Note: the PDK is modified. The flow below ran on IHP SG13G2 with a modified .lib file, in which the cells' delays, pin capacitances and power were randomly rescaled. The results are therefore not those of the original IHP SG13G2. The other PDK files (.lef, .gds, wire RC) are unchanged.

==> src/rtl/mips_pkg.sv <==
// mips_pkg: shared types and constants for the memory arbiter slice.
//   arb_state_t    - arbiter FSM states (IDLE, BUSY, DONE)
//   arb_owner_t    - which core port owns the current memory access
//   ARB_ABORT_DATA - read data returned when the watchdog aborts an access
//   ARB_ADDR_W / ARB_DATA_W - default address and data widths
package mips_pkg;

    localparam int ARB_ADDR_W = 32;
    localparam int ARB_DATA_W = 32;

    localparam logic [31:0] ARB_ABORT_DATA = 32'hDEADBEEF;

    typedef enum logic [1:0] {
        IDLE = 2'd0,
        BUSY = 2'd1,
        DONE = 2'd2
    } arb_state_t;

    typedef enum logic {
        OWN_INSTR = 1'b0,
        OWN_DATA  = 1'b1
    } arb_owner_t;

endpackage

==> src/rtl/mem_arbiter_arb_select.sv <==
// arb_select: combinational grant decision between fetch and data ports.
// Optional build macro: MEM_ARBITER_RR_EN (round-robin on collisions).
// Ports:
//   i_req, d_req  - pending fetch / data requests
//   last_owner    - port served by the previous grant (used only with RR)
//   grant         - at least one request is pending
//   owner         - port selected for the next access
module arb_select
    import mips_pkg::*;
(
    input  logic       i_req,
    input  logic       d_req,
    input  arb_owner_t last_owner,
    output logic       grant,
    output arb_owner_t owner
);

`ifdef MEM_ARBITER_RR_EN
    // Collision: serve the port that was not served last; otherwise whoever asks.
    always_comb begin
        grant = i_req | d_req;
        owner = OWN_DATA;
        if (i_req && d_req) begin
            if (last_owner == OWN_DATA) begin
                owner = OWN_INSTR;
            end else begin
                owner = OWN_DATA;
            end
        end else if (d_req) begin
            owner = OWN_DATA;
        end else if (i_req) begin
            owner = OWN_INSTR;
        end else begin
            owner = OWN_DATA;
        end
    end
`else
    // History is irrelevant with fixed priority.
    logic unused_last_owner_s;
    assign unused_last_owner_s = last_owner;

    // Fixed priority: data always beats fetch.
    always_comb begin
        grant = i_req | d_req;
        owner = OWN_DATA;
        if (d_req) begin
            owner = OWN_DATA;
        end else if (i_req) begin
            owner = OWN_INSTR;
        end else begin
            owner = OWN_DATA;
        end
    end
`endif

endmodule

==> src/rtl/mem_arbiter.sv <==
// mem_arbiter: shares one single-port memory between the core's instruction
// fetch port and data load/store port. Requests are serialized through an
// IDLE -> BUSY -> DONE FSM; the DONE cycle carries a one-cycle ack pulse.
// Optional build macro: MEM_ARBITER_RR_EN (round-robin arbitration instead
// of fixed data-over-fetch priority).
// Ports:
//   clock, reset                    - clock, synchronous active-high reset
//   i_req/i_addr/i_rdata/i_ack/i_stall           - fetch port
//   d_req/d_we/d_addr/d_wdata/d_rdata/d_ack/d_stall - data port
//   err                             - pulses with the ack of an aborted access
//   mem_req/mem_we/mem_addr/mem_wdata/mem_rdata/mem_ready - memory side
module mem_arbiter
    import mips_pkg::*;
#(
    parameter int ADDR_W  = ARB_ADDR_W,
    parameter int DATA_W  = ARB_DATA_W,
    parameter int TIMEOUT = 255
) (
    input  logic              clock,
    input  logic              reset,
    input  logic              i_req,
    input  logic [ADDR_W-1:0] i_addr,
    output logic [DATA_W-1:0] i_rdata,
    output logic              i_ack,
    output logic              i_stall,
    input  logic              d_req,
    input  logic              d_we,
    input  logic [ADDR_W-1:0] d_addr,
    input  logic [DATA_W-1:0] d_wdata,
    output logic [DATA_W-1:0] d_rdata,
    output logic              d_ack,
    output logic              d_stall,
    output logic              err,
    output logic              mem_req,
    output logic              mem_we,
    output logic [ADDR_W-1:0] mem_addr,
    output logic [DATA_W-1:0] mem_wdata,
    input  logic [DATA_W-1:0] mem_rdata,
    input  logic              mem_ready
);

    localparam int CNT_W = (TIMEOUT > 0) ? $clog2(TIMEOUT + 1) : 1;
    localparam logic [CNT_W-1:0]  TIMEOUT_C = CNT_W'(TIMEOUT);
    localparam logic [CNT_W-1:0]  CNT_ONE   = CNT_W'(1);
    localparam logic [DATA_W-1:0] ABORT_C   = DATA_W'(ARB_ABORT_DATA);

    arb_state_t       state_r;
    arb_state_t       state_nxt_s;
    arb_owner_t       owner_r;
    arb_owner_t       sel_owner_s;
    arb_owner_t       last_owner_s;
    logic [CNT_W-1:0] cnt_r;
    logic             grant_s;
    logic             ready_s;
    logic             timeout_s;
    logic             issue_s;
    logic             finish_s;
    logic             abort_s;

    assign i_stall   = i_req & ~i_ack;
    assign d_stall   = d_req & ~d_ack;
    assign ready_s   = mem_req & mem_ready;
    assign timeout_s = (TIMEOUT != 0) && (cnt_r == TIMEOUT_C);

    arb_select u_arb_select (
        .i_req      (i_req),
        .d_req      (d_req),
        .last_owner (last_owner_s),
        .grant      (grant_s),
        .owner      (sel_owner_s)
    );

`ifdef MEM_ARBITER_RR_EN
    arb_owner_t last_owner_r;

    // Remember the most recently granted port so collisions alternate.
    always_ff @(posedge clock) begin
        if (reset) begin
            last_owner_r <= OWN_INSTR;
        end else if (issue_s) begin
            last_owner_r <= sel_owner_s;
        end else begin
            last_owner_r <= last_owner_r;
        end
    end

    assign last_owner_s = last_owner_r;
`else
    assign last_owner_s = OWN_INSTR;
`endif

    // FSM state register.
    always_ff @(posedge clock) begin
        if (reset) begin
            state_r <= IDLE;
        end else begin
            state_r <= state_nxt_s;
        end
    end

    // Next state: DONE never grants, so a req held through the ack is not re-issued.
    always_comb begin
        state_nxt_s = state_r;
        case (state_r)
            IDLE: begin
                if (grant_s) begin
                    state_nxt_s = BUSY;
                end else begin
                    state_nxt_s = IDLE;
                end
            end
            BUSY: begin
                if (ready_s || timeout_s) begin
                    state_nxt_s = DONE;
                end else begin
                    state_nxt_s = BUSY;
                end
            end
            DONE:    state_nxt_s = IDLE;
            default: state_nxt_s = IDLE;
        endcase
    end

    // Per-state control strobes; a ready in the timeout cycle wins over abort.
    always_comb begin
        issue_s  = 1'b0;
        finish_s = 1'b0;
        abort_s  = 1'b0;
        case (state_r)
            IDLE: begin
                if (grant_s) begin
                    issue_s = 1'b1;
                end else begin
                    issue_s = 1'b0;
                end
            end
            BUSY: begin
                if (ready_s) begin
                    finish_s = 1'b1;
                end else if (timeout_s) begin
                    abort_s = 1'b1;
                end else begin
                    finish_s = 1'b0;
                end
            end
            default: begin
                issue_s = 1'b0;
            end
        endcase
    end

    // Registered memory request, latched fields, wait counter, acks and read data.
    always_ff @(posedge clock) begin
        if (reset) begin
            mem_req   <= 1'b0;
            mem_we    <= 1'b0;
            mem_addr  <= '0;
            mem_wdata <= '0;
            i_rdata   <= '0;
            d_rdata   <= '0;
            i_ack     <= 1'b0;
            d_ack     <= 1'b0;
            err       <= 1'b0;
            owner_r   <= OWN_DATA;
            cnt_r     <= '0;
        end else begin
            i_ack <= 1'b0;
            d_ack <= 1'b0;
            err   <= 1'b0;
            if (issue_s) begin
                mem_req <= 1'b1;
                owner_r <= sel_owner_s;
                cnt_r   <= '0;
                if (sel_owner_s == OWN_DATA) begin
                    mem_we    <= d_we;
                    mem_addr  <= d_addr;
                    mem_wdata <= d_wdata;
                end else begin
                    mem_we    <= 1'b0;
                    mem_addr  <= i_addr;
                    mem_wdata <= '0;
                end
            end else if (finish_s || abort_s) begin
                mem_req <= 1'b0;
                err     <= abort_s;
                if (owner_r == OWN_DATA) begin
                    d_ack <= 1'b1;
                    if (abort_s) begin
                        d_rdata <= ABORT_C;
                    end else if (mem_we) begin
                        d_rdata <= '0;
                    end else begin
                        d_rdata <= mem_rdata;
                    end
                end else begin
                    i_ack <= 1'b1;
                    if (abort_s) begin
                        i_rdata <= ABORT_C;
                    end else begin
                        i_rdata <= mem_rdata;
                    end
                end
            end else if (state_r == BUSY) begin
                cnt_r <= cnt_r + CNT_ONE;
            end
        end
    end

endmodule

==> config.mk <==
export PLATFORM = ihp-sg13g2
export DESIGN_NAME = mem_arbiter
export DESIGN_NICKNAME = d
export VERILOG_FILES = /design/src/rtl/mips_pkg.sv /design/src/rtl/mem_arbiter_arb_select.sv /design/src/rtl/mem_arbiter.sv
export SDC_FILE = /design/constraint.sdc
export NUM_CORES = 1
export LEC_CHECK = 0
export ABC_CLOCK_PERIOD_IN_PS = 900
export BUFFER_PORTS_ARGS = -buffer_cell sg13g2_buf_2
export CORE_UTILIZATION = 40
export DETAILED_ROUTE_END_ITERATION = 12
export LIB_FILES = /design/modified/sg13g2_stdcell_typ_1p20V_25C.lib
export PLACE_DENSITY = 0.63
export SLEW_MARGIN = 20
export SYNTH_ARGS = -nofsm -noshare
export SYNTH_HDL_FRONTEND = slang
export SYNTH_SLANG_ARGS = --single-unit
==> constraint.sdc <==
create_clock -name clock -period 0.9 [get_ports clock]
set_input_delay 0.045 -clock clock [delete_from_list [all_inputs] [get_ports clock]]
set_output_delay 0.045 -clock clock [all_outputs]
set_load 0.03 [all_outputs]
==> ihp-sg13g2_excerpts/config.mk <==
# Excerpt of ihp-sg13g2/config.mk
# The design's config.mk overrides what is set with ?=.
export DONT_USE_CELLS += \
sg13g2_lgcp_1 \
sg13g2_sighold \
sg13g2_slgcp_1 \
sg13g2_dfrbp_2
export MIN_ROUTING_LAYER    ?= Metal2
export MAX_ROUTING_LAYER    ?= Metal5
==> ihp-sg13g2_excerpts/tech.lef <==
# Excerpt of ihp-sg13g2/lef/sg13g2_tech.lef
LAYER Metal1
  TYPE ROUTING ;
  DIRECTION HORIZONTAL ;
  PITCH 0.42 ;
  WIDTH 0.16 ;
END Metal1
LAYER Metal2
  TYPE ROUTING ;
  DIRECTION VERTICAL ;
  PITCH 0.48 ;
  WIDTH 0.20 ;
END Metal2
LAYER Metal3
  TYPE ROUTING ;
  DIRECTION HORIZONTAL ;
  PITCH 0.42 ;
  WIDTH 0.20 ;
END Metal3
LAYER Metal4
  TYPE ROUTING ;
  DIRECTION VERTICAL ;
  PITCH 0.48 ;
  WIDTH 0.20 ;
END Metal4
LAYER Metal5
  TYPE ROUTING ;
  DIRECTION HORIZONTAL ;
  PITCH 0.42 ;
  WIDTH 0.20 ;
END Metal5
# Excerpt of ihp-sg13g2/lef/sg13g2_stdcell.lef
SITE CoreSite
  CLASS CORE ;
  SIZE 0.48 BY 3.78 ;
END CoreSite
==> ihp-sg13g2_excerpts/setRC.tcl <==
# Excerpt of ihp-sg13g2/setRC.tcl
# kohm/um and pF/um, for estimates until the routed wires are extracted.
set_layer_rc -layer Metal2 -resistance 2.53519E-03 -capacitance 1.69121E-04
set_layer_rc -layer Metal3 -resistance 1.54329E-03 -capacitance 1.82832E-04
set_layer_rc -layer Metal4 -resistance 6.31424E-04 -capacitance 1.66454E-04
set_layer_rc -layer Metal5 -resistance 6.84051E-04 -capacitance 8.57431E-05
set_wire_rc -signal -resistance 2.07259E-03 -capacitance 1.73072E-04
set_wire_rc -clock -resistance 2.48603E-03 -capacitance 1.44812E-04
==> ihp-sg13g2_excerpts/modified/cells.lib <==
/* modified .lib: these are not the original PDK's values */
/* An excerpt, not the whole library; the values are the modified ones that the flow read. Cells:
   for some kinds of gate, the type with the most total area after synthesis of run 1. It also
   covers part of the worst setup path after layout of run 1. Delay tables are given for some arcs
   of that path, cut to the rows and columns near its slews and loads. Further tables are examples,
   with their first few index points only. Other cells, attributes and tables are omitted. */
/* /design/modified/sg13g2_stdcell_typ_1p20V_25C.lib (modified) */
library (sg13g2_stdcell_typ_1p20V_25C) {
  delay_model : table_lookup;
  capacitive_load_unit (1,pf);
  leakage_power_unit : "1pW";
  time_unit : "1ns";
  voltage_unit : "1V";
  nom_voltage : 1.2;
  power_lut_template (POWER_7x7ds1) {
    variable_1 : input_transition_time;
    variable_2 : total_output_net_capacitance;
  }
  lu_table_template (TIMING_DELAY_7x7ds1) {
    variable_1 : input_net_transition;
    variable_2 : total_output_net_capacitance;
  }
  power_lut_template (passive_POWER_7x1ds1) {
    variable_1 : input_transition_time;
  }
  cell (sg13g2_a21oi_1) {
    area : 9.072;
    cell_leakage_power : 179.729;
    pin (Y) {
      direction : "output";
      function : "!((A1*A2)+B1)";
      timing () {
        related_pin : "A1";
        timing_sense : negative_unate;
        timing_type : combinational;
        cell_fall (TIMING_DELAY_7x7ds1) {
          index_1 ("0.0186, 0.0966");
          index_2 ("0.001, 0.0234");
          values ( \
            "0.0375128, 0.127563", \
            "0.065201, 0.167473" \
          );
        }
      }
      internal_power () {
        related_pin : "B1";
        rise_power (POWER_7x7ds1) {
          index_1 ("0.0186, 0.0966");
          index_2 ("0.001, 0.0234");
          values ( \
            "0.00211659, 0.00253889", \
            "0.00206049, 0.00230401" \
          );
        }
      }
    }
    pin (A1) {
      direction : "input";
      capacitance : 0.00334545;
    }
    pin (A2) {
      direction : "input";
      capacitance : 0.00338493;
    }
    pin (B1) {
      direction : "input";
      capacitance : 0.0031949;
    }
  }
  cell (sg13g2_and2_1) {
    area : 9.072;
    cell_leakage_power : 283.477;
    pin (X) {
      direction : "output";
      function : "(A*B)";
    }
    pin (A) {
      direction : "input";
      capacitance : 0.00236458;
    }
    pin (B) {
      direction : "input";
      capacitance : 0.00235859;
    }
  }
  cell (sg13g2_and4_2) {
    area : 16.3296;
    pin (X) {
      direction : "output";
      function : "(A*B*C*D)";
      timing () {
        related_pin : "D";
        timing_sense : positive_unate;
        timing_type : combinational;
        cell_rise (TIMING_DELAY_7x7ds1) {
          index_1 ("0.0186, 0.0966");
          index_2 ("0.001, 0.0468");
          values ( \
            "0.117593, 0.186859", \
            "0.13762, 0.207147" \
          );
        }
      }
    }
    pin (A) {
      direction : "input";
      capacitance : 0.00220751;
    }
    pin (B) {
      direction : "input";
      capacitance : 0.0023181;
    }
    pin (C) {
      direction : "input";
      capacitance : 0.00231606;
    }
    pin (D) {
      direction : "input";
      capacitance : 0.0023223;
    }
  }
  cell (sg13g2_buf_2) {
    area : 9.072;
    cell_leakage_power : 254.163;
    pin (X) {
      direction : "output";
      function : "A";
      timing () {
        related_pin : "A";
        timing_sense : positive_unate;
        timing_type : combinational;
        cell_rise (TIMING_DELAY_7x7ds1) {
          index_1 ("0.0186, 0.0966");
          index_2 ("0.001, 0.0468, 0.078");
          values ( \
            "0.0437333, 0.0984376, 0.132574", \
            "0.0729366, 0.128484, 0.162583" \
          );
        }
      }
    }
    pin (A) {
      direction : "input";
      capacitance : 0.00209541;
    }
  }
  cell (sg13g2_buf_4) {
    area : 14.5152;
    pin (X) {
      direction : "output";
      function : "A";
      timing () {
        related_pin : "A";
        timing_sense : positive_unate;
        timing_type : combinational;
        cell_rise (TIMING_DELAY_7x7ds1) {
          index_1 ("0.0186, 0.0966");
          index_2 ("0.001, 0.0936");
          values ( \
            "0.0552729, 0.114248", \
            "0.0877984, 0.147696" \
          );
        }
      }
    }
    pin (A) {
      direction : "input";
      capacitance : 0.00296172;
    }
  }
  cell (sg13g2_dfrbpq_1) {
    area : 48.9888;
    cell_leakage_power : 842.351;
    pin (Q) {
      direction : "output";
      function : "IQ";
    }
    pin (CLK) {
      direction : "input";
      capacitance : 0.00240962;
      internal_power () {
        rise_power (passive_POWER_7x1ds1) {
          index_1 ("0.0186, 0.0966, 0.174");
          values ( \
            "0.0102735, 0.00991427, 0.00993882" \
          );
        }
      }
    }
    pin (D) {
      direction : "input";
      capacitance : 0.00123507;
    }
    pin (RESET_B) {
      direction : "input";
      capacitance : 0.00442539;
    }
    ff (IQ,IQN) {
      clear : "RESET_B'";
      clocked_on : "CLK";
      next_state : "D";
    }
  }
  cell (sg13g2_dfrbpq_2) {
    area : 50.8032;
    pin (Q) {
      direction : "output";
      function : "IQ";
      timing () {
        related_pin : "CLK";
        timing_sense : non_unate;
        timing_type : rising_edge;
        cell_rise (TIMING_DELAY_7x7ds1) {
          index_1 ("0.0186, 0.0966, 0.174");
          index_2 ("0.001, 0.0468");
          values ( \
            "0.135658, 0.193788", \
            "0.166073, 0.224196", \
            "0.186879, 0.244989" \
          );
        }
      }
    }
    pin (CLK) {
      direction : "input";
      capacitance : 0.00241778;
    }
    pin (D) {
      direction : "input";
      capacitance : 0.00123825;
    }
    pin (RESET_B) {
      direction : "input";
      capacitance : 0.00446373;
    }
    ff (IQ,IQN) {
      clear : "RESET_B'";
      clocked_on : "CLK";
      next_state : "D";
    }
  }
  cell (sg13g2_inv_1) {
    area : 5.4432;
    cell_leakage_power : 77.4939;
    pin (Y) {
      direction : "output";
      function : "!(A)";
      timing () {
        related_pin : "A";
        timing_sense : negative_unate;
        timing_type : combinational;
        cell_rise (TIMING_DELAY_7x7ds1) {
          index_1 ("0.0186, 0.0966, 0.174");
          index_2 ("0.001, 0.0234");
          values ( \
            "0.0191252, 0.0789541", \
            "0.0370451, 0.118462", \
            "0.0459971, 0.149758" \
          );
        }
      }
    }
    pin (A) {
      direction : "input";
      capacitance : 0.00275275;
    }
  }
  cell (sg13g2_mux2_1) {
    area : 18.144;
    cell_leakage_power : 620.774;
    pin (X) {
      direction : "output";
      function : "(!S*A0)+(S*A1)";
      timing () {
        related_pin : "A0";
        timing_sense : positive_unate;
        timing_type : combinational;
        cell_rise (TIMING_DELAY_7x7ds1) {
          index_1 ("0.0186, 0.0966");
          index_2 ("0.001, 0.0234, 0.039");
          values ( \
            "0.0536561, 0.101618, 0.131766", \
            "0.0777754, 0.125964, 0.156177" \
          );
        }
      }
    }
    pin (A0) {
      direction : "input";
      capacitance : 0.0020298;
    }
    pin (A1) {
      direction : "input";
      capacitance : 0.00210577;
    }
    pin (S) {
      direction : "input";
      capacitance : 0.00368673;
    }
  }
  cell (sg13g2_nand2_1) {
    area : 7.2576;
    cell_leakage_power : 124.306;
    pin (Y) {
      direction : "output";
      function : "!(A*B)";
      timing () {
        related_pin : "A";
        timing_sense : negative_unate;
        timing_type : combinational;
        cell_rise (TIMING_DELAY_7x7ds1) {
          index_1 ("0.0186, 0.0966");
          index_2 ("0.001, 0.0234");
          values ( \
            "0.0218093, 0.0833859", \
            "0.0419574, 0.124332" \
          );
        }
      }
    }
    pin (A) {
      direction : "input";
      capacitance : 0.00236646;
    }
    pin (B) {
      direction : "input";
      capacitance : 0.00244206;
    }
  }
  cell (sg13g2_nor2_1) {
    area : 7.2576;
    cell_leakage_power : 127.702;
    pin (Y) {
      direction : "output";
      function : "!(A+B)";
    }
    pin (A) {
      direction : "input";
      capacitance : 0.00322312;
    }
    pin (B) {
      direction : "input";
      capacitance : 0.0030942;
    }
  }
  cell (sg13g2_nor3_1) {
    area : 9.072;
    pin (Y) {
      direction : "output";
      function : "!(A+B+C)";
      timing () {
        related_pin : "B";
        timing_sense : negative_unate;
        timing_type : combinational;
        cell_rise (TIMING_DELAY_7x7ds1) {
          index_1 ("0.0186, 0.0966");
          index_2 ("0.001, 0.0234, 0.039");
          values ( \
            "0.0485036, 0.183712, 0.276712", \
            "0.0656084, 0.203248, 0.296498" \
          );
        }
      }
    }
    pin (A) {
      direction : "input";
      capacitance : 0.00319164;
    }
    pin (B) {
      direction : "input";
      capacitance : 0.0032036;
    }
    pin (C) {
      direction : "input";
      capacitance : 0.00307269;
    }
  }
  cell (sg13g2_o21ai_1) {
    area : 9.072;
    cell_leakage_power : 164.632;
    pin (Y) {
      direction : "output";
      function : "!((A1+A2)*B1)";
      timing () {
        related_pin : "A1";
        timing_sense : negative_unate;
        timing_type : combinational;
        cell_rise (TIMING_DELAY_7x7ds1) {
          index_1 ("0.0186, 0.0966, 0.174");
          index_2 ("0.001, 0.0234, 0.039");
          values ( \
            "0.043447, 0.145358, 0.21514", \
            "0.0619764, 0.166421, 0.236387", \
            "0.0740246, 0.184447, 0.254669" \
          );
        }
      }
      internal_power () {
        related_pin : "B1";
        rise_power (POWER_7x7ds1) {
          index_1 ("0.0186, 0.0966");
          index_2 ("0.001, 0.0234, 0.039");
          values ( \
            "0.00101842, 0.00132726, 0.00132267", \
            "0.000926194, 0.00118532, 0.00120876" \
          );
        }
      }
    }
    pin (A1) {
      direction : "input";
      capacitance : 0.00370871;
    }
    pin (A2) {
      direction : "input";
      capacitance : 0.00367466;
    }
    pin (B1) {
      direction : "input";
      capacitance : 0.00353059;
    }
  }
  cell (sg13g2_or2_1) {
    area : 9.072;
    cell_leakage_power : 156.257;
    pin (X) {
      direction : "output";
      function : "(A+B)";
      timing () {
        related_pin : "A";
        timing_sense : positive_unate;
        timing_type : combinational;
        cell_rise (TIMING_DELAY_7x7ds1) {
          index_1 ("0.0186, 0.0966");
          index_2 ("0.001, 0.0234, 0.039");
          values ( \
            "0.0445297, 0.0966494, 0.130961", \
            "0.073889, 0.126422, 0.160776" \
          );
        }
      }
    }
    pin (A) {
      direction : "input";
      capacitance : 0.00249344;
    }
    pin (B) {
      direction : "input";
      capacitance : 0.00232009;
    }
  }
  cell (sg13g2_tiehi) {
    area : 7.2576;
    cell_leakage_power : 111.487;
    pin (L_HI) {
      direction : "output";
      function : "1";
    }
  }
  cell (sg13g2_xnor2_1) {
    area : 14.5152;
    cell_leakage_power : 325.261;
    pin (Y) {
      direction : "output";
      function : "!(A^B)";
      timing () {
        related_pin : "A";
        timing_sense : non_unate;
        timing_type : combinational;
        cell_rise (TIMING_DELAY_7x7ds1) {
          index_1 ("0.0186, 0.0966");
          index_2 ("0.001, 0.0234, 0.039");
          values ( \
            "0.0310058, 0.106257, 0.157518", \
            "0.0467045, 0.124592, 0.176061" \
          );
        }
      }
    }
    pin (A) {
      direction : "input";
      capacitance : 0.004385;
    }
    pin (B) {
      direction : "input";
      capacitance : 0.00396888;
    }
  }
}
(results with the modified .lib)
## Word-level counts from Yosys, hierarchy flattened

Cells that the tools add are included.

- Reduce and logical (&&, ||, !) cells: 9
- Muxes and demuxes: 22
- Add/subtract/negate cells: 1
- Eq/ne operators: 2
- Bitwise logic cells: 9

Operators with widths:

| kind | number |
|---|---|
| $mux 32 | 5 |
| $mux 1 | 15 |
| $add 8x1->8 const B | 1 |
| $eq 8x8->1 const B | 1 |
| $reduce_and 3->1 | 2 |
| $not 1->1 | 5 |
| $pmux 2 s2 | 1 |
| $and 1x1->1 | 3 |
| $reduce_or 3->1 | 1 |
| $eq 2x1->1 const B | 1 |
| $logic_not 2->1 | 1 |
| $logic_or 1x1->1 | 2 |
| $mux 2 | 1 |
| $reduce_and 2->1 | 1 |
| $reduce_bool 2->1 | 1 |
| $reduce_or 2->1 | 1 |
| $or 1x1->1 | 1 |

- Register bits: 144
- Output and inout port bits: 135
- Word-level logic and storage cells: 55
- Input bits: 134

## Depth between registers and ports, before layout

Gate-level depths: netlist of run 1.

- Depth in word-level cells: 7
- Gate-level depth with buffers: 9
- Depth with buffers taken out: 4

## Hierarchy

From an unflattened synthesis of run 1, not the netlist that was laid out.

- Cells, all modules: 704
- Area, all modules: 12292.6 sq um

Modules (own cells, without submodules):

| module | times used | seq. area each (sq um) | cells an instance | area an instance (sq um) |
|---|---|---|---|---|
| mem_arbiter | 1 | 7054.4 | 702 | 12274.4 |
| arb_select | 1 | 0.0 | 2 | 18.1 |

## Worst setup path after synthesis of run 1

OpenSTA, ideal clock, no wires.

- Path kind: reg-to-reg
- Start: register mem_req
- End: register d_rdata[0]
- Library setup time: 0.097 ns
- Data required time: 0.803 ns
- Clock period less this slack: 0.792 ns
- Setup slack: 0.108 ns
- Cell stages (with the launch flop): 7
- Data arrival time: 0.695 ns
- Buffers on the path: 2
- Cells stage by stage: dfrbpq_1 > nand2_1 > or2_1 > buf_2 > buf_4 > a21oi_1 > nor3_1

- Cells in the longest elaborated chain, start to end: 5
- Elaborated cells between the ends (all ways): 8
- Those cells by class: 5 x mux; 1 x bitwise; 2 x reduce/logical

Ends and longest elaborated chain:

| element | line | text |
|---|---|---|
| start: declaration | mem_arbiter.sv:34 | `output logic mem_req,` |
| start signal: assignment | mem_arbiter.sv:155 | `mem_req <= 1'b0;` |
| start signal: assignment | mem_arbiter.sv:171 | `mem_req <= 1'b1;` |
| start signal: assignment | mem_arbiter.sv:184 | `mem_req <= 1'b0;` |
| $and 1x1->1 (*) | mem_arbiter.sv:62 | `assign ready_s = mem_req & mem_ready;` |
| $mux 1 | mem_arbiter.sv:138 | `if (ready_s) begin` |
| $mux 1 | mem_arbiter.sv:129 | `case (state_r)` |
| $logic_or 1x1->1 | mem_arbiter.sv:183 | `end else if (finish_s \|\| abort_s) begin` |
| $reduce_and 3->1 (no line) | n/a |  |
| end signal: assignment | mem_arbiter.sv:193 | `d_rdata <= mem_rdata;` |
| end: declaration | mem_arbiter.sv:30 | `output logic [DATA_W-1:0] d_rdata,` |

Mark *: on every way between the ends. The rest lies on a longest branch, timed or not.
A chain may end at the register's enable or synchronous reset.

## Worst setup path in the final report of run 1

- Start: register cnt_r[6]
- End: register d_rdata[21]

- Cells in the longest elaborated chain, start to end: 6
- Elaborated cells between the ends (all ways): 7
- Those cells by class: 1 x eq/ne; 4 x mux; 2 x reduce/logical

Ends and longest elaborated chain:

| element | line | text |
|---|---|---|
| start: declaration | mem_arbiter.sv:52 | `logic [CNT_W-1:0] cnt_r;` |
| start signal: assignment | mem_arbiter.sv:204 | `cnt_r <= cnt_r + CNT_ONE;` |
| $eq 8x8->1 (*) | mem_arbiter.sv:63 | `assign timeout_s = (TIMEOUT != 0) && (cnt_r == TIMEOUT_C);` |
| $mux 1 (*) | mem_arbiter.sv:140 | `end else if (timeout_s) begin` |
| $mux 1 (*) | mem_arbiter.sv:138 |  |
| $mux 1 (*) | mem_arbiter.sv:129 |  |
| $logic_or 1x1->1 | mem_arbiter.sv:183 |  |
| $reduce_and 3->1 (no line) | n/a |  |

Marked as above.

## Cells and area after synthesis of run 1, for the excerpt's cell types

Instances and area:

| library cell | number | total area (sq um) |
|---|---|---|
| dfrbpq_1 | 144 | 7054.4 |
| a21oi_1 | 88 | 798.3 |
| o21ai_1 | 75 | 680.4 |
| nor2_1 | 90 | 653.2 |
| mux2_1 | 32 | 580.6 |
| nor3_1 | 64 | 580.6 |
| nand2_1 | 61 | 442.7 |
| buf_2 | 26 | 235.9 |
| inv_1 | 39 | 212.3 |
| buf_4 | 10 | 145.2 |
| and2_1 | 6 | 54.4 |
| or2_1 | 2 | 18.1 |
| xnor2_1 | 1 | 14.5 |
| tiehi | 1 | 7.3 |
| types not in the excerpt (20) | 61 | 816.4 |
| all cells | 700 | 12294.3 |

## Worst setup path after layout of run 1, arc by arc

With extracted wires. A load is pins plus wire; the timer also models wire resistance, so a delay can differ from the table's value at that load.

- Path kind: reg-to-reg
- Clock arrival at the launching flip-flop: 0.2486 ns

Arc by arc:

| library cell | pins | edge in and out | wire delay to the input (ns) | input transition (ns) | fanout | load capacitance (pF) | cell delay (ns) |
|---|---|---|---|---|---|---|---|
| dfrbpq_2 | CLK to Q | rise to rise | 0.0000 | 0.0175 | 4 | 0.0159 | 0.1540 |
| and4_2 | D to X | rise to rise | 0.0003 | 0.0366 | 4 | 0.0227 | 0.1549 |
| a21o_1 | A1 to X | rise to rise | 0.0002 | 0.0551 | 2 | 0.0140 | 0.1317 |
| buf_2 | A to X | rise to rise | 0.0002 | 0.0659 | 4 | 0.0214 | 0.0858 |
| buf_4 | A to X | rise to rise | 0.0005 | 0.0426 | 8 | 0.0364 | 0.0877 |
| a21oi_1 | A1 to Y | rise to fall | 0.0003 | 0.0404 | 1 | 0.0042 | 0.0584 |
| nor3_1 | B to Y | fall to rise | 0.0000 | 0.0452 | 1 | 0.0040 | 0.0725 |

- Data arrival time: 0.9953 ns
- Data required time: 1.0494 ns
- Setup slack: 0.0542 ns

(results with the modified .lib)
==> summary.md, run 1 <==
| Metric | Value |
|---|---|
| Status | finished, violations left |
| Failing checks | max-fanout violations |
| Max-fanout violation count | 1 |
| Inst Count DP | 1139 |
| Initial core utilization | 40.5% |
| Yosys reg bits | 144 |
| Critical path, cell by cell | and4_2 -> a21o_1 -> buf_2 -> buf_4 -> a21oi_1 -> nor3_1 |
| Bufs on Longest Clock Path | 3 |
| Crit. Startpoint | cnt_r[6] |
| Vias in the first global route | 7194 |
| # rows | 46 |
| Final max-slew violation count | 0 |
| Crit-path slowest cell | dfrbpq_2 |
| Die outline height | 210 µm |
| Post-synth cell types | 34 |
| Tot GR Track Use | 9.74% |
| Yosys warns | 1 |
| Number of routed nets with antenna violations | 0 |
| Share of the synthesized area in the top cell type | 57.4% |
| Max Cap Viol | 0 |
| Remaining DRCs | 0 |
| Port bufs | 268 |
| Beginning of the worst hold path | i_addr[0] |
| Worst relative slew slack | 92.2% |
| Slew @ Worst Pin | 195 ps |
| Cell Pwr Density | 782 nW/µm² |
| Routability congestion estimate from global placement | 0.588 |
| Pin count of the biggest net entering global routing | 17 |
| Global-route wire length before repair | 49.5 mm |
| Crit path launch type | register |
| Worst-Skew Late Latency | 250 ps |
| Vias per cell | 5.00 |
| Die X | 210 µm |
| Vias | 6693 |
| NumNets Final | 1459 |
| CP max FO | 8 |
| Avg Cell Area, Syn | 17.6 µm² |
| Root buf cell | buf_8 |
| Num CTS Buffers | 49 |
| TritonRoute pass-1 iters | 4 |
| Tapcells | 0 |
| Synthesis-to-finish area growth | 58.4% |
| CTS tree | built |
| Cells after Synth | 700 |
| Clk slew on worst S/H paths | 20 ps |
| Setup crit end kind | register |
| Crit Path Class | reg -> reg |
| Die Area | 44200 µm² |
| DRT Wirelength | 32.6 mm |
| WP data arrival | 1000 ps |
| Iteration-0 DRC count of the detailed router | 245 |
| Tcrit/Tclk final | 94.0% |
| RSZ-0062 raised after global routing | no |
| ANT cells | 0 |
| Max VDD drop | 12.8 mV |
| Sequential share of the synthesized area | 57.4% |
| Cell Area, Synth | 12300 µm² |
| Tightest Hold Check Type | in -> reg |
| Top Ports | 269 |
| Clk_skew | 6.04 ps |
| Static Leakage | 1510 nW |
| CTS sink count | 144 |
| Share of cells above drive strength 1 | 27.0% |
| WP data required | 1050 ps |
| Fin cells | 1339 |
| Largest stage delay, worst path | 150 ps |
| Core ar. | 30400 µm² |
| Crit path time final | 846 ps |
| HPWL after DPL | 23.9 mm |
| Antenna violations before repair | 0 |
| Routed len/inst | 24.4 µm |
| Cell taking the most area after synthesis | dfrbpq_1 |
| Fmax | 1180 MHz |
| Hold Vio Cnt, Final | 0 |
| FF-to-FF Start | cnt_r[6] |
| Top cells by area, synth | dfrbpq_1, a21oi_1, o21ai_1, nor2_1, mux2_1 |
| Power, Total | 15.2 mW |
| GR Overflow Total | 0 |
| Finish-stage setup viols | 0 |
| H-tree depth | 5 |
state kept, by name, summed over array words and instances, names as in the netlist:
name,count
i_ack,1
err,1
mem_we,1
mem_req,1
cnt_r,8
state_r,2
i_rdata,32
mem_addr,32
d_ack,1
d_rdata,32
owner_r,1
mem_wdata,32
layout by cell type, fill, tap and decap left out, types with 61 or more instances in the layout:
master / count
tiehi: 144
dlygate4sd3_1: 129
nand2_1: 61
a21oi_1: 86
nor3_1: 64
dfrbpq_1: 143
nor2_1: 90
buf_1: 68
buf_2: 292
o21ai_1: 75
per-layer routing:
| metal | GRT usage [%] | routed length [µm] | vias to the layer above |
|---|---|---|---|
| Metal2 | 23.9 | 17200 | 3001 |
| Metal5 | 0 | 0 | - |
| Metal3 | 15.7 | 14700 | 106 |
| Metal1 | - | - | 3586 |
| Metal4 | 0.291 | 754 | 0 |
power by group:
group / internal [mW] / total, mW / switching [mW]
logic: 0.573 / 1.67 / 1.10
registers: 8.46 / 8.57 / 0.112
clock network: 2.94 / 4.99 / 2.05
total: 12.0 / 15.2 / 3.26
kinds of logic after synthesis:
logic type | after synthesis | share of synthesized area [%]
other | 1 | 0.0590
buffers and inverters | 102 | 8.15
DFF | 144 | 57.4
and+or+nand+nor | 248 | 16.6
muxes | 32 | 4.72
AOI/OAI and AO/OA | 172 | 13.0
xor gates and xnor gates | 1 | 0.118
cells in the mapped netlist:
cell type,instances
a21o_1,6
a21oi_1,88
a21oi_2,1
a221oi_1,1
a22oi_1,1
and2_1,6
and3_1,1
and4_1,3
buf_1,17
buf_16,3
buf_2,26
buf_4,10
buf_8,6
dfrbpq_1,144
inv_1,39
inv_2,1
mux2_1,32
nand2_1,61
nand2b_1,2
nand2b_2,1
nand3_1,6
nand3b_1,2
nand4_1,2
nor2_1,90
nor2_2,3
nor2b_1,2
nor2b_2,1
nor3_1,64
nor3_2,1
nor4_2,1
o21ai_1,75
or2_1,2
tiehi,1
xnor2_1,1
per-stage QoR:
stage	worst slack, ps	util (%)	hold WS [ps]	cell area, µm²	setup TNS, ps
after CTS	12.7	63.6	1.92	19300	0
after detailed placement	-9.69	51.6	177	15700	-17.9
after global routing	1.66	64.1	9.99	19500	0
final	54.2	64.1	14.2	19500	0
after global placement	27.1	51.6	175	15700	0
after floorplan	108	-	119	13300	0
worst paths after layout:
path              slack, ps       endpoint  cells past startpoint
hold / removal           10    mem_addr[0]                      4
setup reg to reg         50    d_rdata[21]                      6
setup / recovery         50    d_rdata[21]                      6
hold reg to reg         220  mem_wdata[25]                      2
what timing repair did:
action	4_1_cts	5_1_grt
pin swaps	0	1
setup buffers	0	6
endpoints found under the setup margin	4	54
resized for setup	1	20
hold buffers	127	2
endpoints found under the hold margin	131	1
critical path: cells and delay by family (launching register included):
| kind | cells | cell delay, ps |
|---|---|---|
| and+or+nand+nor | 2 | 220 |
| AOI/OAI and AO/OA | 2 | 190 |
| buffers and inverters | 2 | 180 |
| DFF | 1 | 150 |
cell type report:
cell class	instances	area (µm²)
fillers	1489	10900
flip-flops and latches	144	7060
multi-input cells	453	4250
clock buffers	49	1500
clock inverters	16	87.1
tie cells	144	1050
inverters	40	220
repair buffers	493	5320
No activity file was read; power rests on OpenSTA's default activity.
==> run 2, diff against run 1 <==
--- a/config.mk
+++ b/config.mk
@@ -5,7 +5,7 @@
 export SDC_FILE = /design/constraint.sdc
 export NUM_CORES = 1
 export LEC_CHECK = 0
-export ABC_CLOCK_PERIOD_IN_PS = 900
+export ABC_CLOCK_PERIOD_IN_PS = 1000
 export BUFFER_PORTS_ARGS = -buffer_cell sg13g2_buf_2
 export CORE_UTILIZATION = 40
 export DETAILED_ROUTE_END_ITERATION = 12
==> constraint.sdc (replaced) <==
create_clock -name clock -period 1 [get_ports clock]
set_input_delay 0.05 -clock clock [delete_from_list [all_inputs] [get_ports clock]]
set_output_delay 0.05 -clock clock [all_outputs]
set_load 0.03 [all_outputs]
(results with the modified .lib)
==> summary.md, run 2 (synthesis results as in run 1) <==
| Metric | Value |
|---|---|
| Status | finished, violations left |
| Failing checks | max-fanout violations |
| CTS tree | built |
| GR Overflow Total | 0 |
| Tot GR Track Use | 9.42% |
| Pin count of the biggest net entering global routing | 17 |
| Commonest non-fill, non-tap cell in the layout | buf_2 |
| Tcrit/Tclk final | 92.8% |
| Top Ports | 269 |
| Crit path launch type | register |
| Critical path, cell by cell | and4_1 -> a21o_2 -> buf_1 -> buf_1 -> a21oi_1 -> nor2_1 |
| Commonest non-fill, non-tap cells in the layout | buf_2, dfrbpq_1, tiehi |
| WP data required | 1160 ps |
| Crit path depth | 6 |
| Tightest Hold Check Type | in -> reg |
| CP endpoint | i_rdata[27] |
| H-tree depth | 5 |
| Reg power frac | 56.7% |
| Antenna violations before repair | 0 |
| NumNets Final | 1427 |
| Multi-input gate area | 4230 µm² |
| Final max-slew violation count | 0 |
| Routed len/inst | 24.0 µm |
| Register cell area after layout | 7050 µm² |
| Clk_skew | 8.03 ps |
| HPWL after DPL | 23.5 mm |
| Max-fanout violation count | 1 |
| WP data arrival | 1090 ps |
| Num CTS Buffers | 49 |
| Crit Path Class | reg -> reg |
| Reg2Reg Setup Slack | 70 ps |
| Clk slew on worst S/H paths | 20 ps |
| CTS sink count | 144 |
| Vias | 6562 |
| TritonRoute pass-1 iters | 5 |
| Finish-stage setup viols | 0 |
| Cell Int Power | 10.7 mW |
| Comb pwr share | 10.5% |
| WHS | 8.48 ps |
| Clock network power share | 32.8% |
| FF-to-FF Start | cnt_r[0] |
| Filler Cells Inserted | 1564 |
| # rows | 46 |
| Worst-Skew Late Latency | 250 ps |
| RSZ-0062 raised after global routing | no |
| DRT Wirelength | 31.3 mm |
| Cell Pwr Density | 716 nW/µm² |
| Crit-path slowest cell | dfrbpq_1 |
| Buf+Inv Stages, Crit Path | 2 |
| P_sw | 2.88 mW |
| Fmax | 1080 MHz |
| Crit path time final | 928 ps |
| Root buf cell | buf_8 |
| Max Cap Viol | 0 |
| Tapcells | 0 |
| Iteration-0 DRC count of the detailed router | 310 |
| Synthesis-to-finish area growth | 54.6% |
| Remaining DRCs | 0 |
| Crit. Startpoint | cnt_r[0] |
| Die outline height | 210 µm |
| Slew @ Worst Pin | 272 ps |
| Worst path most repeated cell | buf_1 |
| Vias per cell | 5.02 |
| Worst relative slew slack | 89.1% |
| Global-route wire length before repair | 47.8 mm |
| Vias in the first global route | 6992 |
| Reg2reg end | i_rdata[27] |
| Crit path max-delay family | buffers and inverters |
| ANT cells | 0 |
| Die Area | 44200 µm² |
| Number of routed nets with antenna violations | 0 |
| Largest stage delay, worst path | 170 ps |
| Setup crit end kind | register |
| Die X | 210 µm |
| Share of cells above drive strength 1 | 25.9% |
| Static Leakage | 1530 nW |
| Bufs on Longest Clock Path | 3 |
| Port bufs | 268 |
| Max VDD drop | 17.4 mV |
| Hold Vio Cnt, Final | 0 |
| Routability congestion estimate from global placement | 0.594 |
| Setup_tns | 0 ps |
| Worst Reg-to-Reg Cells | 6 |
| Sw Ratio | 21.2% |
| Initial core utilization | 40.5% |
| CP max FO | 8 |
| Core ar. | 30400 µm² |
## run 2: changes by cell type in the layout (fill, tap and decap cells not counted), sizes merged
cell | previous run | this run
buf | 413 | 399
dlygate4sd3 | 129 | 111
## run 2: repair_timing
item,in CTS,in global routing
hold endpoints to repair,121,1
endpoints found under the setup margin,0,13
setup buffers,0,0
resized for setup,0,3
hold buffers,109,2
## run 2: area by class of cell
class,count,area share [%]
tie cells,144,5.50
multi-input cells,453,22.3
clock inverters,16,0.458
inverters,40,1.16
clock buffers,49,7.91
flip-flops and latches,144,37.1
repair buffers,461,25.6
## run 2: metrics by stage
stage | power [mW] | util [%] | cells | cell area (µm²) | setup WS (ps)
finish | 13.6 | 62.6 | 1307 | 19000 | 71.8
global route | 14.2 | 62.6 | 1307 | 19000 | 4.51
CTS | 13.7 | 62.4 | 1305 | 19000 | 38.8
detailed placement | 9.00 | 51.3 | 1131 | 15600 | 30.8
global placement | 8.98 | 51.3 | 1131 | 15600 | 44.7
floorplan | 8.55 | - | 843 | 13300 | 208
## run 2: worst min path at each step
stage | slack (ps) | end | depth (start not counted) | from
after global placement | 180 | d_rdata[14] | 3 | mem_rdata[14]
final | 8 | mem_addr[29] | 4 | i_addr[29]
after detailed placement | 180 | d_rdata[14] | 3 | mem_rdata[14]
after floorplan | 120 | d_rdata[14] | 2 | mem_rdata[14]
after CTS | 0.6 | mem_addr[11] | 4 | i_addr[11]
after global routing | 6 | mem_addr[30] | 4 | d_addr[30]
## run 2: metal layers
layer	routed length [µm]	GRT usage, %	vias to the layer above
Metal3	14400	15.4	94
Metal2	16300	23.1	2959
Metal5	0	0	-
Metal1	-	-	3509
Metal4	668	0	0
## run 2: worst register-to-register path, stage by stage (launching register included)
cell and delay, ps:
dfrbpq_1 170, and4_1 170, a21o_2 160, buf_1 140
buf_1 100, a21oi_1 60, nor2_1 40
## run 2: power groups by stage
stage / Sequential [mW] / Clock [mW] / Combinational [mW]
after floorplan: 7.99 / 0 / 0.555
after global placement: 7.75 / 0 / 1.23
after detailed placement: 7.76 / 0 / 1.24
after CTS: 7.71 / 4.56 / 1.41
after global routing: 7.73 / 4.86 / 1.59
final: 7.71 / 4.47 / 1.43
==> run 3, diff against run 2 <==
--- a/config.mk
+++ b/config.mk
@@ -10,8 +10,8 @@
 export CORE_UTILIZATION = 40
 export DETAILED_ROUTE_END_ITERATION = 12
 export LIB_FILES = /design/modified/sg13g2_stdcell_typ_1p20V_25C.lib
-export PLACE_DENSITY = 0.63
-export SLEW_MARGIN = 20
+export PLACE_DENSITY = 0.67
+export SLEW_MARGIN = 0
 export SYNTH_ARGS = -nofsm -noshare
 export SYNTH_HDL_FRONTEND = slang
 export SYNTH_SLANG_ARGS = --single-unit
(results with the modified .lib)
==> summary.md, run 3 (synthesis results as in run 1) <==
| Metric | Value |
|---|---|
| Status | finished, violations left |
| Failing checks | max-fanout violations |
| Worst-Skew Late Latency | 250 ps |
| Fmax | 1110 MHz |
| ANT cells | 0 |
| Die X | 210 µm |
| Clk slew on worst S/H paths | 20 ps |
| Max-fanout violation count | 1 |
| CTS sink count | 144 |
| Core ar. | 30400 µm² |
| Tcrit/Tclk final | 90.1% |
| RSZ-0062 raised after global routing | no |
| Setup_tns | 0 ps |
| WHS | 12.9 ps |
| Clk_skew | 3.64 ps |
| Global-route wire length before repair | 47.3 mm |
| Tightest Hold Check Type | in -> reg |
| GR Overflow Total | 0 |
| Die outline height | 210 µm |
| Crit path launch type | register |
| TritonRoute pass-1 iters | 5 |
| Routability congestion estimate from global placement | 0.595 |
| Iteration-0 DRC count of the detailed router | 256 |
| Vias per cell | 4.99 |
| NumNets Final | 1436 |
| Crit Path Class | reg -> reg |
| Antenna violations before repair | 0 |
| Bufs on Longest Clock Path | 3 |
| H-tree depth | 5 |
| Register cell area after layout | 7050 µm² |
| Max Cap Viol | 0 |
| Filler Cells Inserted | 1480 |
| HPWL after DPL | 23.3 mm |
| # rows | 46 |
| Port bufs | 268 |
| Share of cells above drive strength 1 | 25.5% |
| Number of routed nets with antenna violations | 0 |
| Commonest non-fill, non-tap cells in the layout | buf_2, dfrbpq_1, tiehi |
| Tapcells | 0 |
| Tot GR Track Use | 9.30% |
| Multi-input gate area | 4230 µm² |
| Vias in the first global route | 6910 |
| Pin count of the biggest net entering global routing | 17 |
| Finish-stage setup viols | 0 |
| Commonest non-fill, non-tap cell in the layout | buf_2 |
| Max VDD drop | 24.9 mV |
| Crit path time final | 901 ps |
| Initial core utilization | 40.5% |
| WP data required | 1160 ps |
| Top Ports | 269 |
| Setup crit end kind | register |
| CTS tree | built |
| Cell Pwr Density | 711 nW/µm² |
| Hold Vio Cnt, Final | 0 |
| Remaining DRCs | 0 |
| Routed len/inst | 23.9 µm |
| Vias | 6568 |
| Die Area | 44200 µm² |
| Num CTS Buffers | 49 |
| CP max FO | 7 |
| Static Leakage | 1550 nW |
| Worst relative slew slack | 90.3% |
| DRT Wirelength | 31.5 mm |
| Root buf cell | buf_8 |
| Reg2Reg Setup Slack | 100 ps |
| Slew @ Worst Pin | 244 ps |
| Synthesis-to-finish area growth | 55.7% |
| WP data arrival | 1060 ps |
| Final max-slew violation count | 0 |
[run 3: stage by stage]
stage | instance area [µm²] | power (mW) | util, % | instances | setup WS (ps)
detailed placement | 15600 | 9.00 | 51.3 | 1131 | 52.4
global placement | 15600 | 8.98 | 51.3 | 1131 | 62.5
CTS | 19100 | 13.7 | 63.0 | 1316 | 43.6
global route | 19100 | 14.1 | 63.0 | 1316 | 7.82
finish | 19100 | 13.6 | 63.0 | 1316 | 98.5
floorplan | 13300 | 8.55 | - | 843 | 208
[run 3: routing by layer]
metal / global-route usage [%] / wire length [µm] / vias to the layer above
Metal1: - / - / 3540
Metal2: 23.2 / 17000 / 2945
Metal3: 14.9 / 14000 / 83
Metal4: 0.0401 / 443 / 0
Metal5: 0 / 0 / -
[run 3: worst max-delay path, cell delays in order (launching register included)]
cell      delay (ps)
dfrbpq_1         160
and4_1           160
a21o_2           160
buf_1            120
buf_1            100
a21oi_1           70
nor2_1            40
[run 3: what timing repair did]
item	in CTS	in global routing
endpoints found under the hold margin	125	0
setup endpoints to repair	0	10
hold buffers	120	0
resized for setup	0	1
setup buffers	0	0
[run 3: layout make-up]
class	count	share of cell area, %
Tie cell	144	5.46
Sequential cell	144	36.8
Clock buffer	49	7.86
Clock inverter	16	0.455
Timing Repair Buffer	470	26.1
Inverter	40	1.15
Multi-Input combinational cell	453	22.1
[run 3: where the power goes]
part	internal [mW]	switching, mW
clock network	2.64	1.80
registers	7.61	0.0994
logic	0.483	0.966
[run 3: path summary, 6_finish.rpt]
| check | cells after the start | startpoint | to |
|---|---|---|---|
| setup / recovery | 6 | cnt_r[6] | i_rdata[2] |
| hold / removal | 3 | mem_ready | mem_req |
| setup reg to reg | 6 | cnt_r[6] | i_rdata[2] |
| hold reg to reg | 2 | mem_wdata[26] | mem_wdata[26] |
